--- config.mk ---
export PLATFORM = ihp-sg13g2
export DESIGN_NAME = mem_copy_engine
export DESIGN_NICKNAME = d
export VERILOG_FILES = /design/src/rtl/mem_copy_engine.sv
export SDC_FILE = /design/constraint.sdc
export NUM_CORES = 1
export LEC_CHECK = 0
export ABC_AREA = 1
export BUFFER_PORTS_ARGS = -buffer_cell sg13g2_buf_1
export CAP_MARGIN = 20
export CORE_AREA = 30 30 119 122
export CTS_CLUSTER_SIZE = 8
export DETAILED_ROUTE_END_ITERATION = 12
export DIE_AREA = 0 0 149 152
export GPL_TIMING_DRIVEN = 0
export PLACE_DENSITY = 0.79
export SLEW_MARGIN = 20
export SYNTH_ARGS = -nofsm -noshare
export SYNTH_HDL_FRONTEND = slang
export SYNTH_SLANG_ARGS = --single-unit
--- constraint.sdc ---
create_clock -name mem_clk -period 2 [get_ports mem_clk]
set_input_delay 0.3 -clock mem_clk [delete_from_list [all_inputs] [get_ports mem_clk]]
set_output_delay 0.3 -clock mem_clk [all_outputs]
set_load 0.01 [all_outputs]
--- src/rtl/mem_copy_engine.sv ---
// Block-copy bus initiator for the single-port scratchpad memory.
// Moves len bytes forward from src_addr to dst_addr, one byte every two cycles.
module mem_copy_engine #(
  parameter int ADDR_W = 8,
  parameter int DATA_W = 8
) (
  input  logic              mem_clk,
  input  logic              mem_rst,
  input  logic              start,
  input  logic [ADDR_W-1:0] src_addr,
  input  logic [ADDR_W-1:0] dst_addr,
  input  logic [ADDR_W:0]   len,
  input  logic [DATA_W-1:0] mem_out,
  output logic [ADDR_W-1:0] mem_addr,
  output logic [DATA_W-1:0] mem_in,
  output logic              mem_rd_en,
  output logic              mem_wr_en,
  output logic              busy,
  output logic              done
);

  typedef enum logic [1:0] {
    ST_IDLE  = 2'd0,
    ST_READ  = 2'd1,
    ST_WRITE = 2'd2,
    ST_DONE  = 2'd3
  } state_t;

  localparam logic [ADDR_W-1:0] LP_ADDR_ZERO = {ADDR_W{1'b0}};
  localparam logic [ADDR_W-1:0] LP_ADDR_ONE  = {{(ADDR_W-1){1'b0}}, 1'b1};
  localparam logic [ADDR_W:0]   LP_REM_ZERO  = {(ADDR_W+1){1'b0}};
  localparam logic [ADDR_W:0]   LP_REM_ONE   = {{ADDR_W{1'b0}}, 1'b1};
  localparam logic [ADDR_W:0]   LP_REM_FULL  = {1'b1, {ADDR_W{1'b0}}};
  localparam logic [DATA_W-1:0] LP_DATA_ZERO = {DATA_W{1'b0}};

  state_t            r_state;
  logic [ADDR_W-1:0] r_src_ptr;
  logic [ADDR_W-1:0] r_dst_ptr;
  logic [ADDR_W:0]   r_remaining;
  logic [DATA_W-1:0] r_data;
  logic [ADDR_W-1:0] r_mem_addr;
  logic              r_rd_en;
  logic              r_wr_en;
  logic              r_busy;
  logic              r_done;
  logic [ADDR_W:0]   w_len_sat;

  // Any count with the top bit set is treated as a full-memory copy.
  always_comb begin
    w_len_sat = len;
    if (len[ADDR_W]) begin
      w_len_sat = LP_REM_FULL;
    end else begin
      w_len_sat = len;
    end
  end

  // Copy FSM; every output is registered and computed for the state being entered.
  always_ff @(posedge mem_clk or posedge mem_rst) begin
    if (mem_rst) begin
      r_state     <= ST_IDLE;
      r_src_ptr   <= LP_ADDR_ZERO;
      r_dst_ptr   <= LP_ADDR_ZERO;
      r_remaining <= LP_REM_ZERO;
      r_data      <= LP_DATA_ZERO;
      r_mem_addr  <= LP_ADDR_ZERO;
      r_rd_en     <= 1'b0;
      r_wr_en     <= 1'b0;
      r_busy      <= 1'b0;
      r_done      <= 1'b0;
    end else begin
      case (r_state)
        ST_IDLE: begin
          r_wr_en <= 1'b0;
          r_data  <= LP_DATA_ZERO;
          if (start) begin
            r_src_ptr   <= src_addr;
            r_dst_ptr   <= dst_addr;
            r_remaining <= w_len_sat;
            r_busy      <= 1'b1;
            if (w_len_sat == LP_REM_ZERO) begin
              r_state    <= ST_DONE;
              r_done     <= 1'b1;
              r_rd_en    <= 1'b0;
              r_mem_addr <= LP_ADDR_ZERO;
            end else begin
              r_state    <= ST_READ;
              r_done     <= 1'b0;
              r_rd_en    <= 1'b1;
              r_mem_addr <= src_addr;
            end
          end else begin
            r_busy     <= 1'b0;
            r_done     <= 1'b0;
            r_rd_en    <= 1'b0;
            r_mem_addr <= LP_ADDR_ZERO;
          end
        end
        ST_READ: begin
          r_state    <= ST_WRITE;
          r_data     <= mem_out;
          r_rd_en    <= 1'b0;
          r_wr_en    <= 1'b1;
          r_mem_addr <= r_dst_ptr;
        end
        ST_WRITE: begin
          r_src_ptr   <= r_src_ptr + LP_ADDR_ONE;
          r_dst_ptr   <= r_dst_ptr + LP_ADDR_ONE;
          r_remaining <= r_remaining - LP_REM_ONE;
          r_wr_en     <= 1'b0;
          r_data      <= LP_DATA_ZERO;
          if (r_remaining == LP_REM_ONE) begin
            r_state    <= ST_DONE;
            r_done     <= 1'b1;
            r_rd_en    <= 1'b0;
            r_mem_addr <= LP_ADDR_ZERO;
          end else begin
            r_state    <= ST_READ;
            r_done     <= 1'b0;
            r_rd_en    <= 1'b1;
            r_mem_addr <= r_src_ptr + LP_ADDR_ONE;
          end
        end
        ST_DONE: begin
          r_state    <= ST_IDLE;
          r_done     <= 1'b0;
          r_busy     <= 1'b0;
          r_rd_en    <= 1'b0;
          r_wr_en    <= 1'b0;
          r_data     <= LP_DATA_ZERO;
          r_mem_addr <= LP_ADDR_ZERO;
        end
        default: begin
          r_state    <= ST_IDLE;
          r_done     <= 1'b0;
          r_busy     <= 1'b0;
          r_rd_en    <= 1'b0;
          r_wr_en    <= 1'b0;
          r_data     <= LP_DATA_ZERO;
          r_mem_addr <= LP_ADDR_ZERO;
        end
      endcase
    end
  end

  // r_data is cleared outside WRITE so the write bus idles at zero.
  assign mem_addr  = r_mem_addr;
  assign mem_in    = r_data;
  assign mem_rd_en = r_rd_en;
  assign mem_wr_en = r_wr_en;
  assign busy      = r_busy;
  assign done      = r_done;

endmodule
==> results of run 1 <==
==> sequential cells by signal, indices dropped and copies added, names as in the netlist <==
register and flops:
r_src_ptr 8, mem_in 8, r_remaining 9, done 1, mem_addr 8, mem_wr_en 1
r_state 2, r_dst_ptr 8, mem_rd_en 1, busy 1
==> area by class of cell <==
class | count | area (um^2)
Clock buffer | 9 | 131
Inverter | 34 | 189
Multi-Input combinational cell | 183 | 1630
Clock inverter | 1 | 5.44
Timing Repair Buffer | 73 | 530
Buffer | 7 | 70.8
Sequential cell | 47 | 2300
Fill cell | 436 | 3150
==> worst max-delay path, stage by stage (launching register included) <==
cell	delay (ns)
dfrbpq_1	0.19
buf_8	0.08
buf_1	0.19
inv_2	0.16
a21oi_2	0.17
inv_1	0.09
buf_1	0.19
buf_2	0.14
buf_1	0.17
o21ai_1	0.13
==> metal layers <==
layer	vias to the layer above	share of wire, %
Metal5	-	0
Metal4	0	4.2
Metal1	1109	-
Metal2	911	54
Metal3	62	42
==> power groups by stage <==
stage          combinational (mW)  clock, mW  sequential (mW)
2_1_floorplan               0.718          0             2.03
3_3_place_gp                 1.06          0             2.02
3_5_place_dp                 1.14          0             2.03
4_1_cts                      1.15      0.375             2.01
5_1_grt                      1.29      0.398             2.04
6_report                     1.14      0.363             2.01
==> kinds of logic after synthesis <==
family | synth area share, %
compound gates | 13.2
buf+inv | 6.19
xor+xnor | 0.346
simple gates | 25.3
flops | 54.9
==> final timing paths <==
| check | to | slack, ns | cells past startpoint |
|---|---|---|---|
| worst max-delay path | r_remaining[5]$_DFFE_PP0P_ | 0.35 | 9 |
| worst min-delay path | mem_in[1]$_DFF_PP0_ | 0.21 | 2 |
| worst max register to register | r_remaining[5]$_DFFE_PP0P_ | 0.35 | 9 |
| worst min register to register | busy$_DFFE_PP0P_ | 0.30 | 2 |
| max in group asynchronous | r_remaining[5]$_DFFE_PP0P_ | 1.06 | 5 |
| min in group asynchronous | r_dst_ptr[1]$_DFFE_PP0P_ | 0.57 | 4 |
==> layout by cell type (no fill, tap or decap), drive strengths merged, types with 4 or more instances in the layout <==
cell | netlist | layout
a22oi | 15 | 15
nand3 | 16 | 16
o21ai | 21 | 21
buf | 7 | 89
dfrbpq | 47 | 47
nand2 | 47 | 47
inv | 34 | 35
nor3 | 11 | 11
nand2b | 4 | 4
nor2b | 13 | 13
a21oi | 21 | 21
nor2 | 21 | 21
==> flow_summary_export.csv, run 1 <==
group,metric,value,unit
yosys,netlist.area_leader.share,54.9,%
yosys,ys_ff_latch,47,
setup_path,critical_path_class,"register to register",
floorplanning,die_area,0.0226,mm^2
floorplanning,chipHeight,152,um
power_and_ir_drop,swShare,30.5,%
power_and_ir_drop,clock_power_share,10.3,%
place,gp_congestion,0.498,
place,dp_slack,0.362,ns
clock_tree,clkTransAtPathRegs,0.04,ns
timing,min_period,1.65,ns
final_layout,fin_area,0.00486,mm^2
global_route,grt_use_total,5.67,%
yosys,yosysMostFrequentCell,"dfrbpq_1",
setup_path,worstReg2RegStart,"r_state[1]$_DFFE_PP0P_",
route,viasPerCell,5.88,
clock_tree,htreeDepth,3,
setup_path,worst_ep_arrival_time,1.75,ns
yosys,ys_top_cells_by_area,"dfrbpq_1 (55%), nand2_1 (8.0%), o21ai_1 (4.5%)",
clock_tree,numCtsBuffers,9,
worst_hold_path,min_path_type,"input port to register",
clock_tree,postCtsHoldBufs,0,
route,vias,2082,
route,ant_nets,0,
yosys,synth_common_cells,"dfrbpq_1 (47), nand2_1 (46), inv_1 (32)",
yosys,syn_area_per_cell,15.5,um^2
job,max_cap_viol_count,0,
final_layout,antennaDiodeCount,0,
power_and_ir_drop,p_leak,217,nW
floorplanning,num_rows,24,
clock_tree,clock_path_buffers,2,
final_layout,fin_nets,391,
timing,slew_headroom,85.3,%
route,drt_iter0_drc,138,
clock_tree,clkLatencyLatePin,0.23,ns
timing,fin_skew,0.00449,ns
yosys,syn_nets,307,
floorplanning,die_w,149,um
timing,setup_viol,0,
timing,whs,0.214,ns
global_route,antenna_found_initial,0,
timing,tightestPinTransition,0.368,ns
global_route,grt_busiest_layer,"Metal2",
global_route,grt_max_degree,9,
power_and_ir_drop,peakVddDrop,14.6,mV
final_layout,fin_util,60.7,%
floorplanning,tap_cells,0,
power_and_ir_drop,pwr-share-comb,32.5,%
timing,maxSlewViolCount,0,
setup_path,worstSetupStartpoint,"r_state[1]$_DFFE_PP0P_",
global_route,grt_pass1_vias,2058,
yosys,ys.flop_type,"dfrbpq_1",
global_route,grtUsagemetal2,14.6,%
floorplanning,core,0.00801,mm^2
final_layout,area_delta_synth_final,15.9,%
yosys,synth_cells,271,
place,placed_area,0.00472,mm^2
setup_path,cp-start-kind,"register",
final_layout,final_cells,354,
place,hpwlAfterDp,7600,um
timing,drv_fanout,0,
power_and_ir_drop,power.total,3.52,mW
floorplanning,start_util,52.4,%
power_and_ir_drop,powerDensity,725,mW/mm^2
clock_tree,postCtsSetupRepairBufs,0,
final_layout,drive_gt1_share,5.65,%
route,wl_metal2,5090,um
setup_path,cp-end-kind,"register",
timing,fin_setup_tns,0,ns
yosys,syn_area,0.00419,mm^2
power_and_ir_drop,pwr-share-seq,57.2,%
worst_hold_path,hp-start,"mem_out[1]",
yosys,yosys_warnings,1,
timing,rsz0062_at_grt,"false",
route,remaining_drc_errors,0,
route,routedWlPerCell,26.7,um
outcome,status,"finished, final reports clean",
floorplanning,io_pins,56,
timing,clock.fmax,605,MHz
route,drt_wl_total,9450,um
yosys,synth_cell_types,25,
global_route,grtUsagemetal4,0.156,%
global_route,grt_overflow,0,
clock_tree,cts_tree,"done",
setup_path,path_max_fanout,8,
route,wl_metal3,3970,um
timing,fin_ws,0.347,ns
clock_tree,ctsResizeCount,0,
setup_path,crit_required,2.09,ns
route,drt_pass1_iterations,4,
timing,hold_viol,0,
global_route,grt_util_metal3,8.47,%
clock_tree,cts.sinks,47,
power_and_ir_drop,internal_power,2.45,mW
clock_tree,cts_root_buffer,"buf_4",
yosys,seq_area_frac_synth,54.9,%
yosys,yosys.area.top_type,"dfrbpq_1",
timing,fin_crit_sh,82.7,%
place,port_buffers,55,
global_route,grt_pass1_wl,14100,um
place,place_inst,344,
route,dr_wl_metal4,395,um
power_and_ir_drop,p_switching,1.07,mW
No activity file was read; power rests on OpenSTA's default activity.
==> run 2, diff against run 1 <==
--- a/config.mk
+++ b/config.mk
@@ -8,12 +8,12 @@
 export ABC_AREA = 1
 export BUFFER_PORTS_ARGS = -buffer_cell sg13g2_buf_1
 export CAP_MARGIN = 20
-export CORE_AREA = 30 30 119 122
+export CORE_AREA = 30 30 120 123
 export CTS_CLUSTER_SIZE = 8
 export DETAILED_ROUTE_END_ITERATION = 12
-export DIE_AREA = 0 0 149 152
+export DIE_AREA = 0 0 150 153
 export GPL_TIMING_DRIVEN = 0
-export PLACE_DENSITY = 0.79
+export PLACE_DENSITY = 0.78
 export SLEW_MARGIN = 20
 export SYNTH_ARGS = -nofsm -noshare
 export SYNTH_HDL_FRONTEND = slang
==> constraint.sdc (replaced) <==
create_clock -name mem_clk -period 1.55 [get_ports mem_clk]
set_input_delay 0.2325 -clock mem_clk [delete_from_list [all_inputs] [get_ports mem_clk]]
set_output_delay 0.2325 -clock mem_clk [all_outputs]
set_load 0.01 [all_outputs]
==> flow_summary_export.csv, run 2 (same netlist as run 1, synthesis figures left out) <==
group,metric,value,unit
final_layout,area_delta_synth_final,16.5,%
route,remaining_drc_errors,0,
power_and_ir_drop,powerDensity,929,mW/mm^2
place,place_inst,345,
floorplanning,tap_cells,0,
final_layout,n_fill_cell,441,
global_route,grt_pass1_vias,2156,
timing,min_period,1.40,ns
setup_path,r2r_slack,0.15,ns
final_layout,final_cells,357,
timing,drv_fanout,0,
final_layout,seqCellArea,0.00230,mm^2
final_layout,largest_reg_flops,9,
setup_path,r2r-end,"r_remaining[7]$_DFFE_PP0P_",
setup_path,path_max_fanout,8,
setup_path,worst-r2r-cell-count,10,
power_and_ir_drop,clock_power_share,10.3,%
job,max_cap_viol_count,0,
clock_tree,clkTransAtPathRegs,0.04,ns
route,ant_nets,0,
floorplanning,num_rows,24,
clock_tree,clkLatencyLatePin,0.23,ns
final_layout,fin_area,0.00489,mm^2
clock_tree,htreeDepth,3,
worst_hold_path,min_path_type,"input port to register",
setup_path,critical_path_class,"register to register",
power_and_ir_drop,p_leak,226,nW
power_and_ir_drop,pwr-share-seq,57.1,%
floorplanning,chipHeight,153,um
power_and_ir_drop,power.total,4.54,mW
route,drt_iter0_drc,131,
route,vias,2082,
timing,maxSlewViolCount,0,
power_and_ir_drop,pwr-share-comb,32.6,%
floorplanning,start_util,51.5,%
clock_tree,cts.sinks,47,
route,drt_pass1_iterations,4,
final_layout,layout_common_cells,"buf_1 (77), dfrbpq_1 (47), nand2_1 (46)",
outcome,status,"finished, final reports clean",
clock_tree,clock_path_buffers,2,
global_route,grt_pass1_wl,14400,um
clock_tree,numCtsBuffers,9,
final_layout,fin_util,60.0,%
power_and_ir_drop,swShare,30.1,%
global_route,grt_use_total,5.74,%
route,drt_wl_total,9430,um
route,viasPerCell,5.83,
final_layout,largest_register,"r_remaining",
place,gp_congestion,0.515,
floorplanning,io_pins,56,
clock_tree,cts_root_buffer,"buf_4",
final_layout,final_common_cell,"buf_1",
clock_tree,cts_tree,"done",
timing,rsz0062_at_grt,"false",
floorplanning,die_area,0.0230,mm^2
setup_path,cp-start-kind,"register",
timing,tightestPinTransition,0.339,ns
setup_path,worst_ep_arrival_time,1.53,ns
global_route,grt_max_degree,9,
timing,clock.fmax,712,MHz
place,port_buffers,55,
setup_path,worstSetupStartpoint,"r_state[1]$_DFFE_PP0P_",
place,dp_slack,-0.0897,ns
power_and_ir_drop,internal_power,3.18,mW
route,routedWlPerCell,26.4,um
timing,fin_skew,0.00616,ns
setup_path,crit_end,"r_remaining[7]$_DFFE_PP0P_",
global_route,grt_overflow,0,
timing,hold_viol,0,
timing,fin_crit_sh,90.6,%
power_and_ir_drop,peakVddDrop,8.95,mV
floorplanning,core,0.00814,mm^2
global_route,antenna_found_initial,0,
final_layout,antennaDiodeCount,0,
place,placed_area,0.00473,mm^2
final_layout,multiInputGateArea,0.00163,mm^2
setup_path,worstReg2RegStart,"r_state[1]$_DFFE_PP0P_",
timing,setup_viol,0,
setup_path,crit_required,1.67,ns
place,hpwlAfterDp,7730,um
final_layout,fin_nets,394,
setup_path,cp-end-kind,"register",
timing,slew_headroom,86.5,%
power_and_ir_drop,p_switching,1.36,mW
floorplanning,die_w,150,um
final_layout,drive_gt1_share,6.44,%
timing,fin_ws,0.146,ns
-- run 2: final cells by class --
cell class	instances	area share [%]
sequential	47	47.1
multi-input combinational	183	33.4
timing repair buffer	76	11.4
inverter	34	3.86
clock buffer	9	2.67
buffer	7	1.45
clock inverter	1	0.111
-- run 2: through the flow --
stage	hold WS, ns	TNS [ns]
finish	0.142	0
global route	0.116	0
CTS	0.132	0
detailed placement	0.297	-0.511
global placement	0.280	-2.27
floorplan	0.279	0
-- run 2: power groups by stage --
stage                     clock, mW  combinational [mW]  sequential (mW)
after floorplan                   0               0.926             2.62
after global placement            0                1.37             2.60
after detailed placement          0                1.47             2.61
after CTS                     0.478                1.49             2.59
after global routing          0.512                1.67             2.63
final                         0.466                1.48             2.59
-- run 2: metal layers --
layer   vias to the layer above  track usage, %  wire length, um
Metal1                     1120               -                -
Metal2                      892            14.1             4860
Metal3                       70            9.06             4100
Metal4                        0           0.351              478
Metal5                        -               0                0
-- run 2: worst min path at each step --
stage | startpoint | endpoint | slack (ns) | cells after the start
6_report | mem_out[5] | mem_in[5]$_DFF_PP0_ | 0.14 | 2
5_1_grt | mem_out[5] | mem_in[5]$_DFF_PP0_ | 0.12 | 2
4_1_cts | mem_out[2] | mem_in[2]$_DFF_PP0_ | 0.13 | 2
3_5_place_dp | busy$_DFFE_PP0P_ | busy$_DFFE_PP0P_ | 0.30 | 2
3_3_place_gp | busy$_DFFE_PP0P_ | busy$_DFFE_PP0P_ | 0.28 | 2
2_1_floorplan | r_src_ptr[2]$_DFFE_PP0P_ | r_src_ptr[2]$_DFFE_PP0P_ | 0.28 | 2
-- run 2: repair_timing --
item | 4_1_cts | 5_1_grt
hold buffers | 0 | 0
resized for setup | 2 | 1
setup endpoints to repair | 8 | 13
setup buffers | 2 | 0
pin swaps | 1 | 0
-- run 2: worst max-delay path, cell delays in order (launching register included) --
cell      delay, ns
dfrbpq_1       0.19
buf_8          0.07
buf_2          0.13
nand2_2        0.11
buf_2          0.16
inv_2          0.08
buf_2          0.10
buf_1          0.18
nand3b_1       0.15
nand3_1        0.06
nand2b_1       0.05
==> run 3, diff against run 2 <==
--- a/config.mk
+++ b/config.mk
@@ -12,7 +12,6 @@
 export CTS_CLUSTER_SIZE = 8
 export DETAILED_ROUTE_END_ITERATION = 12
 export DIE_AREA = 0 0 150 153
-export GPL_TIMING_DRIVEN = 0
 export PLACE_DENSITY = 0.78
 export SLEW_MARGIN = 20
 export SYNTH_ARGS = -nofsm -noshare
==> flow_summary_export.csv, run 3 (same netlist as run 1, synthesis figures left out) <==
group,metric,value,unit
power_and_ir_drop,powerDensity,919,mW/mm^2
worst_hold_path,min_path_cells,2,
global_route,grtUsagemetal4,0.253,%
outcome,status,"finished, final reports clean",
final_layout,largest_register,"r_remaining",
clock_tree,clkLatencyLatePin,0.24,ns
timing,fin_skew,0.00844,ns
final_layout,area_delta_synth_final,15.4,%
setup_path,crit_required,1.66,ns
setup_path,critical_path_class,"register to register",
place,placed_area,0.00470,mm^2
setup_path,path_max_fanout,7,
clock_tree,postCtsHoldBufs,0,
clock_tree,htreeDepth,3,
setup_path,worst_ep_arrival_time,1.37,ns
floorplanning,tap_cells,0,
clock_tree,cts_tree,"done",
global_route,grt_pass1_vias,2131,
timing,fin_setup_tns,0,ns
final_layout,final_common_cell,"buf_1",
route,routedWlPerCell,25.0,um
job,max_cap_viol_count,0,
floorplanning,start_util,51.5,%
final_layout,antennaDiodeCount,0,
global_route,grt_util_metal3,8.17,%
route,viasPerCell,5.78,
timing,whs,0.144,ns
route,drt_pass1_iterations,4,
clock_tree,clock_path_buffers,2,
global_route,grt_pass1_wl,13600,um
final_layout,fin_area,0.00484,mm^2
timing,slew_headroom,87.1,%
worst_hold_path,min_path_type,"input port to register",
final_layout,drive_gt1_share,5.40,%
global_route,grt_busiest_layer,"Metal2",
floorplanning,num_rows,24,
floorplanning,die_w,150,um
global_route,grt_overflow,0,
timing,rsz0062_at_grt,"false",
timing,setup_viol,0,
route,drt_iter0_drc,100,
route,ant_nets,0,
power_and_ir_drop,peakVddDrop,9.24,mV
setup_path,cp-end-kind,"register",
final_layout,largest_reg_flops,9,
global_route,grtUsagemetal2,13.6,%
global_route,antenna_found_initial,0,
floorplanning,chipHeight,153,um
timing,tightestPinTransition,0.324,ns
clock_tree,cts.sinks,47,
power_and_ir_drop,power.total,4.45,mW
clock_tree,clkTransAtPathRegs,0.04,ns
route,vias,2034,
route,drt_wl_total,8810,um
final_layout,seqCellArea,0.00230,mm^2
timing,min_period,1.26,ns
global_route,grt_use_total,5.37,%
timing,hold_viol,0,
timing,clock.fmax,791,MHz
timing,fin_crit_sh,81.5,%
timing,maxSlewViolCount,0,
route,remaining_drc_errors,0,
place,gp_congestion,0.517,
global_route,grt_max_degree,9,
setup_path,worst-r2r-cell-count,7,
final_layout,fin_nets,389,
clock_tree,cts_root_buffer,"buf_4",
floorplanning,core,0.00814,mm^2
clock_tree,numCtsBuffers,9,
floorplanning,io_pins,56,
power_and_ir_drop,p_leak,226,nW
final_layout,n_fill_cell,460,
place,hpwlAfterDp,7160,um
clock_tree,postCtsSetupRepairBufs,0,
place,port_buffers,55,
clock_tree,ctsResizeCount,0,
setup_path,cp-start-kind,"register",
final_layout,layout_common_cells,"buf_1 (76), dfrbpq_1 (47), nand2_1 (46)",
floorplanning,die_area,0.0230,mm^2
timing,drv_fanout,0,
final_layout,multiInputGateArea,0.00163,mm^2
## run 3: cell types whose count changed in the layout (fill, tap and decap cells not counted)
cell,delta
buf_1,-1
buf_2,-5
buf_4,+2
buf_8,-1
## run 3: per-stage QoR
stage	instances	setup slack [ns]	util, %
final	352	0.286	59.4
after floorplan	271	0.289	-
after global routing	352	0.197	59.4
after detailed placement	342	0.332	57.8
after CTS	352	0.311	59.4
after global placement	342	0.388	57.8
## run 3: final cells by class
class,count,area share [%]
flip-flops and latches,47,47.6
inverters,34,3.90
multi-input cells,183,33.7
repair buffers,78,12.0
clock inverters,1,0.112
clock buffers,9,2.70
## run 3: worst paths after layout
| check | from | to | slack (ns) |
|---|---|---|---|
| worst max-delay path | r_state[1]$_DFFE_PP0P_ | mem_addr[5]$_DFF_PP0_ | 0.29 |
| worst min-delay path | mem_out[3] | mem_in[3]$_DFF_PP0_ | 0.14 |
| worst max register to register | r_state[1]$_DFFE_PP0P_ | mem_addr[5]$_DFF_PP0_ | 0.29 |
| worst min register to register | busy$_DFFE_PP0P_ | busy$_DFFE_PP0P_ | 0.30 |
| max in group asynchronous | mem_rst | mem_in[0]$_DFF_PP0_ | 0.76 |
| min in group asynchronous | mem_rst | busy$_DFFE_PP0P_ | 0.38 |
## run 3: per-layer routing
metal / share of wire [%] / up-vias / wire [um]
Metal5: 0 / - / 0
Metal4: 2.6 / 0 / 225
Metal3: 42 / 30 / 3700
Metal2: 55 / 899 / 4890
Metal1: - / 1105 / -
## run 3: critical path, stage by stage, from the launching register on
cell and delay [ns]:
dfrbpq_1 0.25, buf_1 0.14, nor3_2 0.20, inv_1 0.13, a21oi_2 0.12, buf_1 0.18
nand2_1 0.08, nand3_1 0.05
## run 3: where the power goes
part	internal, mW	switching, mW	total, mW
Combinational	0.512	0.865	1.38
Clock	0.215	0.253	0.468
Sequential	2.40	0.202	2.60
